[src/rtl/regfile_rd2w1_pkg.sv]
//==============================================================================
// Package    : cpu_pkg
// Description: Shared CPU widths and types for the register file slice.
//              DATA_W     - default register data width
//              REG_ADDR_W - default register address width
//              REG_DEPTH  - default number of registers
//              word_t, reg_addr_t - convenience types for the defaults
// Revision   : 1.0 - initial release
//==============================================================================
`default_nettype none

package cpu_pkg;

   localparam int DATA_W     = 8;
   localparam int REG_ADDR_W = 2;
   localparam int REG_DEPTH  = 4;

   typedef logic [DATA_W-1:0]     word_t;
   typedef logic [REG_ADDR_W-1:0] reg_addr_t;

endpackage : cpu_pkg

`default_nettype wire

[src/rtl/regfile_rd2w1_if.sv]
//==============================================================================
// Interface  : regfile_rd2w1_if
// Description: Write bus plus two read ports (A and B) of the register file.
//   we, waddr, wdata           - write request (master -> slave)
//   ra_en, ra_addr             - port A read request (master -> slave)
//   ra_data, ra_valid          - port A read response (slave -> master)
//   rb_en, rb_addr             - port B read request (master -> slave)
//   rb_data, rb_valid          - port B read response (slave -> master)
//   Modports: master (requester side), slave (register file side).
// Revision   : 1.0 - initial release
//==============================================================================
`default_nettype none

interface regfile_rd2w1_if
   import cpu_pkg::*;
#(
   parameter int N  = DATA_W,
   parameter int AW = REG_ADDR_W
);

   logic          we;
   logic [AW-1:0] waddr;
   logic [N-1:0]  wdata;

   logic          ra_en;
   logic [AW-1:0] ra_addr;
   logic [N-1:0]  ra_data;
   logic          ra_valid;

   logic          rb_en;
   logic [AW-1:0] rb_addr;
   logic [N-1:0]  rb_data;
   logic          rb_valid;

   modport master (
      output we, waddr, wdata,
      output ra_en, ra_addr,
      input  ra_data, ra_valid,
      output rb_en, rb_addr,
      input  rb_data, rb_valid
   );

   modport slave (
      input  we, waddr, wdata,
      input  ra_en, ra_addr,
      output ra_data, ra_valid,
      input  rb_en, rb_addr,
      output rb_data, rb_valid
   );

endinterface : regfile_rd2w1_if

`default_nettype wire

[src/rtl/regfile_rd2w1_read_port.sv]
//==============================================================================
// Module     : regfile_read_port
// Description: One registered read port of the register file. Checks the
//              address range, optionally forwards same-edge write data, and
//              registers data plus a one-cycle valid pulse.
//   clk      in  clock (posedge)
//   rst      in  asynchronous active-high reset
//   en_i     in  read request
//   addr_i   in  read address
//   mem_i    in  full storage array (pre-edge contents)
//   we_i, waddr_i, wdata_i  in  write bus (only with REGFILE_BYPASS_EN)
//   data_o   out registered read data (holds when no request)
//   valid_o  out one-cycle valid pulse
// Build macro: REGFILE_BYPASS_EN - enables write-through forwarding.
// Revision   : 1.0 - initial release
//==============================================================================
`default_nettype none

module regfile_read_port
   import cpu_pkg::*;
#(
   parameter int N     = DATA_W,
   parameter int DEPTH = REG_DEPTH,
   parameter int AW    = REG_ADDR_W
) (
   input  wire logic          clk,
   input  wire logic          rst,
`ifdef REGFILE_BYPASS_EN
   input  wire logic          we_i,
   input  wire logic [AW-1:0] waddr_i,
   input  wire logic [N-1:0]  wdata_i,
`endif
   input  wire logic          en_i,
   input  wire logic [AW-1:0] addr_i,
   input  wire logic [N-1:0]  mem_i [DEPTH],
   output logic [N-1:0]       data_o,
   output logic               valid_o
);

   // DEPTH widened by one bit so that DEPTH == 2**AW is still representable.
   localparam logic [AW:0] DEPTH_C = (AW+1)'(DEPTH);

   logic          in_range;
   logic [N-1:0]  data_d, data_q;
   logic          valid_d, valid_q;

   assign in_range = ({1'b0, addr_i} < DEPTH_C);

   always_comb begin
      data_d  = data_q;
      valid_d = en_i;
      if (en_i) begin
         if (in_range) begin
            data_d = mem_i[addr_i];
`ifdef REGFILE_BYPASS_EN
            // Same-edge write to the address being read: return the new value.
            if (we_i && (waddr_i == addr_i)) begin
               data_d = wdata_i;
            end
`endif
         end else begin
            data_d = '0;
         end
      end
   end

   always_ff @(posedge clk or posedge rst) begin
      if (rst) begin
         data_q  <= '0;
         valid_q <= 1'b0;
      end else begin
         data_q  <= data_d;
         valid_q <= valid_d;
      end
   end

   assign data_o  = data_q;
   assign valid_o = valid_q;

endmodule : regfile_read_port

`default_nettype wire

[src/rtl/regfile_rd2w1.sv]
//==============================================================================
// Module     : regfile_rd2w1
// Description: Register file with one write port and two independent
//              registered read ports (1-cycle latency, valid pulse).
//   clk   in  clock (posedge)
//   rst   in  asynchronous active-high reset, clears storage and outputs
//   bus   slave modport of regfile_rd2w1_if (write bus, read ports A and B)
// Parameters: N (data width), DEPTH (entries, >= 2, any value),
//             AW (address width, 2**AW >= DEPTH).
// Build macro: REGFILE_BYPASS_EN - read/write collisions forward wdata.
// Revision   : 1.0 - initial release
//==============================================================================
`default_nettype none

module regfile_rd2w1
   import cpu_pkg::*;
#(
   parameter int N     = DATA_W,
   parameter int DEPTH = REG_DEPTH,
   parameter int AW    = REG_ADDR_W
) (
   input  wire logic       clk,
   input  wire logic       rst,
   regfile_rd2w1_if.slave  bus
);

   logic [N-1:0] mem_q [DEPTH];

   logic [N-1:0] ra_data_w, rb_data_w;
   logic         ra_valid_w, rb_valid_w;

   // Per-entry write decode. Addresses >= DEPTH match no entry, so such
   // writes fall away without any explicit range check.
   for (genvar i = 0; i < DEPTH; i++) begin : g_entry
      always_ff @(posedge clk or posedge rst) begin
         if (rst) begin
            mem_q[i] <= '0;
         end else if (bus.we && (bus.waddr == AW'(i))) begin
            mem_q[i] <= bus.wdata;
         end
      end
   end

   regfile_read_port #(
      .N     (N),
      .DEPTH (DEPTH),
      .AW    (AW)
   ) u_port_a (
      .clk     (clk),
      .rst     (rst),
`ifdef REGFILE_BYPASS_EN
      .we_i    (bus.we),
      .waddr_i (bus.waddr),
      .wdata_i (bus.wdata),
`endif
      .en_i    (bus.ra_en),
      .addr_i  (bus.ra_addr),
      .mem_i   (mem_q),
      .data_o  (ra_data_w),
      .valid_o (ra_valid_w)
   );

   regfile_read_port #(
      .N     (N),
      .DEPTH (DEPTH),
      .AW    (AW)
   ) u_port_b (
      .clk     (clk),
      .rst     (rst),
`ifdef REGFILE_BYPASS_EN
      .we_i    (bus.we),
      .waddr_i (bus.waddr),
      .wdata_i (bus.wdata),
`endif
      .en_i    (bus.rb_en),
      .addr_i  (bus.rb_addr),
      .mem_i   (mem_q),
      .data_o  (rb_data_w),
      .valid_o (rb_valid_w)
   );

   assign bus.ra_data  = ra_data_w;
   assign bus.ra_valid = ra_valid_w;
   assign bus.rb_data  = rb_data_w;
   assign bus.rb_valid = rb_valid_w;

endmodule : regfile_rd2w1

`default_nettype wire

[src/flat_wrapper.sv]
// flat-port wrapper written by rule: the top's interface ports become plain ports
module regfile_rd2w1_flat import cpu_pkg::*;
#(
   parameter int N     = DATA_W,
   parameter int DEPTH = REG_DEPTH,
   parameter int AW    = REG_ADDR_W
)
  (clk, rst, bus_we, bus_waddr, bus_wdata, bus_ra_en, bus_ra_addr, bus_ra_data, bus_ra_valid, bus_rb_en, bus_rb_addr, bus_rb_data, bus_rb_valid);
  regfile_rd2w1_if #(.N(N), .AW(AW)) bus_i ();
  input  wire logic clk;
  input  wire logic rst;
  input wire logic [$bits(bus_i.we)-1:0] bus_we;
  input wire logic [$bits(bus_i.waddr)-1:0] bus_waddr;
  input wire logic [$bits(bus_i.wdata)-1:0] bus_wdata;
  input wire logic [$bits(bus_i.ra_en)-1:0] bus_ra_en;
  input wire logic [$bits(bus_i.ra_addr)-1:0] bus_ra_addr;
  output wire logic [$bits(bus_i.ra_data)-1:0] bus_ra_data;
  output wire logic [$bits(bus_i.ra_valid)-1:0] bus_ra_valid;
  input wire logic [$bits(bus_i.rb_en)-1:0] bus_rb_en;
  input wire logic [$bits(bus_i.rb_addr)-1:0] bus_rb_addr;
  output wire logic [$bits(bus_i.rb_data)-1:0] bus_rb_data;
  output wire logic [$bits(bus_i.rb_valid)-1:0] bus_rb_valid;
  assign bus_i.we = bus_we;
  assign bus_i.waddr = bus_waddr;
  assign bus_i.wdata = bus_wdata;
  assign bus_i.ra_en = bus_ra_en;
  assign bus_i.ra_addr = bus_ra_addr;
  assign bus_ra_data = bus_i.ra_data;
  assign bus_ra_valid = bus_i.ra_valid;
  assign bus_i.rb_en = bus_rb_en;
  assign bus_i.rb_addr = bus_rb_addr;
  assign bus_rb_data = bus_i.rb_data;
  assign bus_rb_valid = bus_i.rb_valid;
  regfile_rd2w1 #(.N(N), .DEPTH(DEPTH), .AW(AW)) u_core (.clk(clk), .rst(rst), .bus(bus_i));
endmodule
[config.mk]
export PLATFORM = asap7
export DESIGN_NAME = regfile_rd2w1_flat
export DESIGN_NICKNAME = d
export VERILOG_FILES = /design/src/rtl/regfile_rd2w1_pkg.sv /design/src/rtl/regfile_rd2w1_if.sv /design/src/rtl/regfile_rd2w1_read_port.sv /design/src/rtl/regfile_rd2w1.sv /design/src/flat_wrapper.sv
export SDC_FILE = /design/constraint.sdc
export NUM_CORES = 1
export LEC_CHECK = 0
export CAP_MARGIN = 10
export CORE_ASPECT_RATIO = 1.75
export CORE_MARGIN = 0.75
export CORE_UTILIZATION = 45
export CORNER = BC
export CTS_BUF_LIST = BUFx16f_ASAP7_75t_R
export CTS_CLUSTER_SIZE = 40
export DETAILED_ROUTE_END_ITERATION = 6
export DONT_BUFFER_PORTS = 1
export GPL_ROUTABILITY_DRIVEN = 0
export PLACE_DENSITY = 0.63
export SKIP_LAST_GASP = 1
export SYNTH_ARGS = -nofsm -noshare
export SYNTH_HDL_FRONTEND = slang
export SYNTH_SLANG_ARGS = --single-unit
export TNS_END_PERCENT = 100
[constraint.sdc]
# times in ps, capacitances in fF
create_clock -name clk -period 228 [get_ports clk]
set_clock_uncertainty 20 [all_clocks]
set_input_delay 34.2 -clock clk [delete_from_list [all_inputs] [get_ports clk]]
set_output_delay 34.2 -clock clk [all_outputs]
set_load 10 [all_outputs]
[Yosys cells after proc, flatten, opt, wreduce, memory -nomap -nowiden]
Index checks and enable logic that the tools add are counted.
Operators by class
  $lt $le $gt $ge: 2
  equality and inequality tests: 3
  muxes and demuxes: 6
  bitwise operators: 2
  reduce and logical (&&, ||, !) cells: 5
Operators with widths (number)
  binary-select mux 8 bit (select 2 bit): 2
  two-way mux 8 bit: 4
  >= comparator 3 bit, second input constant: 2
  NOT 2 -> 3 bit: 2
  == test 2 bit, second input constant: 2
  logical AND 1 bit: 4
  == test 2 x 1 -> 1 bit, second input constant: 1
  logical NOT 2 bit: 1
Word-level totals
  register bits: 50
  bits of input ports: 19
  output and inout port bits: 18

[Logic depth before layout (Yosys ltp)]
Gate-level depths: netlist of run 1.
  depth in word-level cells: 4
  depth in mapped cells: 5
  depth with buffers taken out: 3

[Hierarchy]
Synthesis of run 1 repeated with hierarchy kept, for this count alone.
Second synthesis, totals
  cell total of the unflattened synthesis: 317
  area, all modules: 41.932 um^2
By module, submodules not included
  regfile_rd2w1: times used 1, cells an instance 153, area an instance 22.220 um^2
  regfile_read_port: times used 2, cells an instance 82, area an instance 9.856 um^2

[Worst setup path after synthesis of run 1]
OpenSTA, ideal clock, no wires.
  kind: input to register
  from: input port bus_ra_addr[0]
  to: register u_core.u_port_a.data_q[3] (netlist: u_core.u_port_a.data_o[3])
  library setup time: 14.9 ps
  data arrival time: 110.0 ps
  required time: 193.1 ps
  setup slack: 83.1 ps
  stages on the path: 5
  path buffers: 2
  cell sequence: BUFx6f BUFx12f NAND2x1 OA21x2 OA222x2
Between the ends
  word-level cells in the longest chain between the ends: 4
Ends and longest elaborated chain
  start, declared: line flat_wrapper.sv:16  | input wire logic [$bits(bus_i.ra_addr)-1:0] bus_ra_addr;
  NOT 2 -> 3 bit (implied by the code): line regfile_rd2w1_read_port.sv:54  | data_d = mem_i[addr_i];
  binary-select mux 8 bit (select 2 bit): line regfile_rd2w1_read_port.sv:54
  two-way mux 8 bit (implied by the code) (2 in series): line regfile_rd2w1_read_port.sv:54
  end signal, assigned: line regfile_rd2w1_read_port.sv:72  | data_q <= data_d;
  end, declared: line regfile_rd2w1_read_port.sv:44  | logic [N-1:0] data_d, data_q;
Every way passes these cells. The select of a mux whose other input is x is not followed.
A chain may end at the register's enable or synchronous reset.

[Worst setup path after layout of run 1]
  from: register u_core.u_port_b.data_q[4] (netlist: u_core.u_port_b.data_o[4])
  to: output port bus_rb_data[4]
RTL lines
  start, declared: line regfile_rd2w1_read_port.sv:44
  start signal, assigned: line regfile_rd2w1_read_port.sv:72
  end, declared: line flat_wrapper.sv:21  | output wire logic [$bits(bus_i.rb_data)-1:0] bus_rb_data;
No word-level cell between the ends.

==> qor.json, run 1 <==
{
  "sta": {
    "report.final.setup_viol": 0,
    "timing.final.hold_violations": 2,
    "tcrit_tclk_final_pct": 70.7,
    "grt_setup_unrepaired": "no",
    "period_minus_slack_ps": 161,
    "setup-tns-final_ps": 0,
    "hold_slack_ps": -0.641,
    "pnr_worst_setup_slack_ps": 66.7,
    "transition_at_the_pin_with_the_smallest_max_transition_slack_ps": 128,
    "maxClockFrequency_ghz": 6.20,
    "report.final.slew_viol_count": 0,
    "timing.slew.headroom_pct": 60.0
  },
  "logic_synthesis": {
    "synth_cell_types": 20,
    "netlist_instances": 269,
    "mappedNetlistArea_um2": 40.0,
    "ys_ff_latch": 50,
    "synth-seq-area-share_pct": 47.4,
    "synthesis.area_per_instance_um2": 0.149,
    "asyncSetResetFlopFracSynth_pct": 100,
    "ys.flop_type": "DFFASRHQNx1_ASAP7_75t_R",
    "synthesis_warning_total": 1
  },
  "critical_path": {
    "crit_path_end_kind": "output pin",
    "cp.required_ps": 174,
    "critical_path.n_buffers_inverters": 1,
    "r2r_setup_slack_ps": 82,
    "worst-path-max-fanout": 2,
    "worstReg2RegStart": "u_core.u_port_a.data_o[7]",
    "path_depth": 1,
    "critPathKind": "flop to output pin",
    "cp_cell_sequence": "INVx1",
    "reg2reg_end": "u_core.u_port_a.data_o[7]",
    "worst-r2r-cell-count": 2,
    "critical_path.top_delay_family": "flip-flops",
    "cpMaxStageDelayCell": "DFFASRHQNx1_ASAP7_75t_R",
    "cp-start-kind": "flop",
    "crit_arrival_ps": 107,
    "critical-path-max-stage-delay_ps": 39
  },
  "global_routing": {
    "vias_in_the_first_global_route": 2311,
    "grt_usage_pct": 7.71,
    "grt-busiest-layer": "M3",
    "globalRoutem4Util_pct": 2.43,
    "grt_pass1_wl_mm": 1.16,
    "grt_max_degree": 51,
    "m3_usage_pct": 17.7,
    "global_route.usage.m2_pct": 14.8,
    "grt_overflow_total": 0
  },
  "place": {
    "hpwlAfterDp_um": 528,
    "preCtsSetupSlack_ps": 82.7,
    "io_buffer_count": 0
  },
  "drt": {
    "drt_m2_wl_um": 257,
    "first_iter_violations": 39,
    "route.final.wire_length_um": 722,
    "drt.antenna.violating_nets": 0,
    "wl_m4_um": 48,
    "wl_per_instance_um": 1.69,
    "dr.pass1.iters": 4,
    "sum_of_m3_wire_segment_lengths_after_detailed_routing_um": 396,
    "drc": 0,
    "via_density": 6.00,
    "route.vias.total": 2560
  },
  "final_layout": {
    "post_route_cells_drive_above_1_share_pct": 33.5,
    "layout-area-overhead-vs-synth_pct": 15.4,
    "final_net_count": 355,
    "combined_area_of_the_multi_input_logic_cells_um2": 16.4,
    "layout.cells.most_common_list": "56 x OA21x2_ASAP7_75t_R, 50 x DFFASRHQNx1_ASAP7_75t_R, 50 x TIEHIx1_ASAP7_75t_R",
    "layout_commonest_cell": "OA21x2_ASAP7_75t_R",
    "layout.filler_cells": 489,
    "regArea_um2": 19.0,
    "antenna_cells_inserted": 0,
    "utilization_pct": 53.7
  },
  "power": {
    "static_leakage_nw": 21.5,
    "cellPowerDensity_mw_per_mm2": 22300,
    "peakVddDrop_mv": 6.73
  },
  "cts": {
    "tritoncts": "built",
    "clock_sink_count": 50,
    "clk_transition_reported_paths_ps": 9,
    "worst_skew_pair.late_latency_ps": 33,
    "post-cts-setup-buffer-count": 0,
    "cts_max_path_buffers": 2,
    "cts-htree-levels": 2,
    "cts-buffers-inserted": 5,
    "cts.root.buffer_cell": "BUFx16f_ASAP7_75t_R"
  },
  "floorplan": {
    "floorplan.die_area_um2": 121,
    "die_height_um": 14.0,
    "placement_rows": 45,
    "initial_utilization_pct": 46.5,
    "die_w_um": 8.63,
    "floorplan.core_area_um2": 85.9,
    "io-pin-count": 37
  },
  "flow_run": {
    "number_of_max_cap_violations": 0
  },
  "run_status": {
    "violated_checks": "negative hold slack",
    "status": "complete, but fails checks"
  },
  "worst_hold_path": {
    "hp-class": "input port to asynchronous set/reset pin"
  }
}
[cells in the mapped netlist (all sizes together) (8+ instances only)]
cell type | instances | share of area [%]
INV | 48 | 5.3
NAND2 | 45 | 10
OR4 | 8 | 2.0
DFFASRHQN | 50 | 47
OR3 | 9 | 2.0
BUF | 17 | 6.2
AND4 | 8 | 2.0
AOI21 | 8 | 2.3
OA21 | 56 | 14
OA222 | 16 | 7.0
[cell families after synthesis]
kind of cell,synth area share (%)
AO/OA/AOI/OAI,23.6
AND/OR/NAND/NOR,17.4
flip-flops,47.4
other,0.109
buffers and inverters,11.5
[layout make-up]
type | instances | share of cell area [%]
Clock buffer | 5 | 3.47
Clock inverter | 3 | 0.442
Inverter | 48 | 4.61
Multi-Input combinational cell | 153 | 35.5
Sequential cell | 50 | 41.1
Tap cell | 90 | 5.69
Tie cell | 50 | 4.74
Timing Repair Buffer | 28 | 4.45
[what timing repair did]
action                                 4_1_cts  5_1_grt
endpoints found under the hold margin       42        3
hold buffers                                24        3
resized for setup                            0        0
[registers in the layout (all words and copies together), names as in the netlist]
name	count
u_core.mem_q	32
u_core.u_port_a.data_o	8
u_core.u_port_b.data_o	8
u_core.u_port_a.valid_o	1
u_core.u_port_b.valid_o	1
[metrics by stage]
stage	instances	total power [mW]	instance area, µm²	hold slack, ps
final	427	1.03	46.2	-0.641
after global routing	427	1.06	46.2	0.296
after CTS	424	1.03	45.9	0.0281
after detailed placement	392	0.679	42.4	4.84
after global placement	392	0.677	42.4	4.75
after floorplan	318	0.688	42.2	4.23
[metal layers]
layer  up-vias  share of wire, %
M3         117                55
M7           -                 0
M5           0               2.8
M4          20               6.6
M2        1429                36
M1         994                 -
M6           0                 0
[power by group]
group | leakage, nW | internal, mW | switching [mW] | total [mW]
combinational | 13.6 | 0.121 | 0.167 | 0.288
sequential | 6.19 | 0.372 | 0.0352 | 0.407
clock | 1.76 | 0.206 | 0.130 | 0.336
[worst max path at each step]
stage,slack [ps],to,start
2_1_floorplan,83,u_core.u_port_a.data_o[3],bus_ra_addr[0]
3_3_place_gp,83,u_core.u_port_a.data_o[0],u_core.u_port_a.data_o[0]
3_5_place_dp,83,u_core.u_port_b.data_o[0],u_core.u_port_b.data_o[0]
4_1_cts,66,bus_ra_data[0],u_core.u_port_a.data_o[0]
5_1_grt,63,bus_rb_data[0],u_core.u_port_b.data_o[0]
6_report,67,bus_rb_data[4],u_core.u_port_b.data_o[4]
Power figures use the tool's default switching activity.
==> run 2, diff against run 1 <==
PLACE_DENSITY = 0.65   (was 0.63)
clock period = 140 ps   (was 228 ps; I/O delays follow)
==> qor.json, run 2 (same netlist as run 1, synthesis figures left out) <==
{
  "cts": {
    "cts.root.buffer_cell": "BUFx16f_ASAP7_75t_R",
    "clock_sink_count": {"value": 50, "change": "unchanged"},
    "tritoncts": "built",
    "cts-htree-levels": {"value": 2, "change": "unchanged"},
    "cts_max_path_buffers": {"value": 2, "change": "unchanged"},
    "cts-buffers-inserted": {"value": 5, "change": "unchanged"},
    "clk_transition_reported_paths": {"value": 9, "unit": "ps", "change": "about the same"},
    "worst_skew_pair.late_latency": {"value": 32, "unit": "ps", "change": "about the same"}
  },
  "floorplan": {
    "die_height": {"value": 14.0, "unit": "µm", "change": "unchanged"},
    "io-pin-count": {"value": 37, "change": "unchanged"},
    "placement_rows": {"value": 45, "change": "unchanged"},
    "initial_utilization": {"value": 46.5, "unit": "%", "change": "unchanged"},
    "floorplan.core_area": {"value": 85.9, "unit": "µm²", "change": "unchanged"},
    "die_w": {"value": 8.63, "unit": "µm", "change": "unchanged"},
    "floorplan.die_area": {"value": 121, "unit": "µm²", "change": "unchanged"}
  },
  "sta": {
    "grt_setup_unrepaired": "yes",
    "timing.final.hold_violations": {"value": 3, "change": "+1"},
    "tcrit_tclk_final_pct": 103,
    "transition_at_the_pin_with_the_smallest_max_transition_slack": {"value": 95.6, "unit": "ps", "change": "-32.4 ps"},
    "period_minus_slack_ps": 144,
    "report.final.setup_viol": {"value": 23, "change": "+23"},
    "maxClockFrequency_ghz": 6.94,
    "hold_slack": {"value": -5.00, "unit": "ps", "change": "-4.36 ps"},
    "timing.slew.headroom": {"value": 70.1, "unit": "%", "change": "+10 points"},
    "report.final.slew_viol_count": {"value": 0, "change": "unchanged"},
    "pnr_worst_setup_slack": {"value": -4.09, "unit": "ps", "change": "-70.8 ps"}
  },
  "drt": {
    "via_density": {"value": 5.85, "change": "-2.4%"},
    "route.vias.total": {"value": 3094, "change": "+21%"},
    "wl_per_instance": {"value": 1.58, "unit": "µm", "change": "-6.4%"},
    "route.final.wire_length": {"value": 837, "unit": "µm", "change": "+16%"},
    "dr.pass1.iters": {"value": 3, "change": "-1"},
    "drt_m2_wl": {"value": 289, "unit": "µm", "change": "+12%"},
    "first_iter_violations": {"value": 35, "change": "-10%"},
    "drt.antenna.violating_nets": {"value": 0, "change": "unchanged"},
    "wl_m4": {"value": 47, "unit": "µm", "change": "-2.1%"},
    "drc": {"value": 0, "change": "unchanged"},
    "sum_of_m3_wire_segment_lengths_after_detailed_routing": {"value": 479, "unit": "µm", "change": "+21%"}
  },
  "final_layout": {
    "post_route_cells_drive_above_1_share": {"value": 53.3, "unit": "%", "change": "+20 points"},
    "layout_commonest_cell": "BUFx2_ASAP7_75t_R",
    "layout.filler_cells": {"value": 471, "change": "-3.7%"},
    "layout-area-overhead-vs-synth_pct": 39.5,
    "largest_register_ffs": {"value": 32, "change": "unchanged"},
    "post-route-cell-area": {"value": 55.8, "unit": "µm²", "change": "+21%"},
    "antenna_cells_inserted": {"value": 0, "change": "unchanged"},
    "layout.cells.most_common_list": "65 x BUFx2_ASAP7_75t_R, 56 x OA21x2_ASAP7_75t_R, 50 x DFFASRHQNx1_ASAP7_75t_R, 50 x TIEHIx1_ASAP7_75t_R, 48 x BUFx3_ASAP7_75t_R",
    "utilization": {"value": 65.0, "unit": "%", "change": "+11 points"},
    "final_net_count": {"value": 457, "change": "+29%"},
    "regMostFlops": "u_core.mem_q"
  },
  "power": {
    "static_leakage": {"value": 30.9, "unit": "nW", "change": "+44%"},
    "peakVddDrop": {"value": 11.6, "unit": "mV", "change": "+73%"},
    "pwr_total": {"value": 1.95, "unit": "mW", "change": "+89%"},
    "cellPowerDensity": {"value": 34900, "unit": "mW/mm²", "change": "+56%"}
  },
  "global_routing": {
    "grt_max_degree": {"value": 51, "change": "unchanged"},
    "vias_in_the_first_global_route": {"value": 2903, "change": "+26%"},
    "grt_overflow_total": {"value": 0, "change": "unchanged"},
    "grt_usage": {"value": 8.94, "unit": "%", "change": "+1.2 points"},
    "grt_pass1_wl": {"value": 1.36, "unit": "mm", "change": "+17%"}
  },
  "critical_path": {
    "cp-start-kind": "flop",
    "cp.required": {"value": 99, "unit": "ps", "change": "-75 ps"},
    "critPathKind": "flop to output pin",
    "crit_arrival": {"value": 103, "unit": "ps", "change": "-4 ps"},
    "worst-path-max-fanout": {"value": 2, "change": "unchanged"},
    "crit_path_end_kind": "output pin"
  },
  "run_status": {
    "violated_checks": "negative hold slack, negative setup slack",
    "status": "complete, but fails checks"
  },
  "flow_run": {
    "number_of_max_cap_violations": {"value": 0, "change": "unchanged"}
  },
  "place": {
    "detailed_place.area": {"value": 45.5, "unit": "µm²", "change": "+7.3%"},
    "hpwlAfterDp": {"value": 544, "unit": "µm", "change": "+3.0%"},
    "io_buffer_count": {"value": 0, "change": "unchanged"}
  },
  "worst_hold_path": {
    "hp-class": "input port to asynchronous set/reset pin"
  }
}
run 2: path summary, 6_finish.rpt:
| check | from | end | slack (ps) | cells after the start |
|---|---|---|---|---|
| setup reg to reg | u_core.mem_q[19] | u_core.u_port_b.data_o[3] | -2 | 3 |
| setup / recovery | u_core.u_port_b.data_o[3] | bus_rb_data[3] | -4 | 2 |
| min in group clk | bus_rb_addr[1] | u_core.u_port_b.data_o[7] | 1 | 3 |
| max in group asynchronous | rst | u_core.mem_q[24] | 72 | 4 |
| hold reg to reg | u_core.mem_q[15] | u_core.mem_q[15] | 32 | 2 |
| hold / removal | rst | u_core.u_port_a.data_o[3] | -5 | 4 |
run 2: worst max-delay path, cell delays in order, from the launching register on:
cell and delay (ps):
DFFASRHQNx1_ASAP7_75t_R 43, INVx2_ASAP7_75t_R 10, BUFx6f_ASAP7_75t_R 17
run 2: metrics by stage:
step           setup TNS (ps)  setup WS, ps  std cells
6_report                -30.6         -4.09        529
5_1_grt                  -114         -7.06        529
4_1_cts                 -66.1         -5.62        513
3_5_place_dp                0          1.84        424
3_3_place_gp                0          1.95        424
2_1_floorplan               0          4.20        318
run 2: where the power goes:
part           switching, mW  leakage, nW  internal, mW
clock                  0.210         1.76         0.335
combinational          0.349         22.9         0.389
sequential            0.0601         6.19         0.606
total                  0.619         30.9          1.33
run 2: layout make-up:
class	instances	area (µm²)	share of cell area, %
Sequential cell	50	19.0	34.0
Tap cell	90	2.62	4.70
Timing Repair Buffer	130	11.4	20.4
Clock inverter	3	0.204	0.366
Inverter	48	2.42	4.34
Multi-Input combinational cell	153	16.4	29.4
Clock buffer	5	1.60	2.87
Tie cell	50	2.19	3.92
run 2: what timing repair did:
action | 4_1_cts | 5_1_grt
hold endpoints to repair | 100 | 6
pin swaps | 5 | 18
gates resized for setup | 33 | 6
setup buffers | 17 | 13
endpoints found under the setup margin | 26 | 43
hold buffers | 64 | 6
run 2: metal layers:
layer,GRT usage (%),vias up,share of wire (%)
M1,-,1199,-
M2,17.8,1742,35
M3,20.5,130,57
M4,2.22,23,5.6
M5,2.55,0,2.3
M6,0,0,0
M7,0,-,0
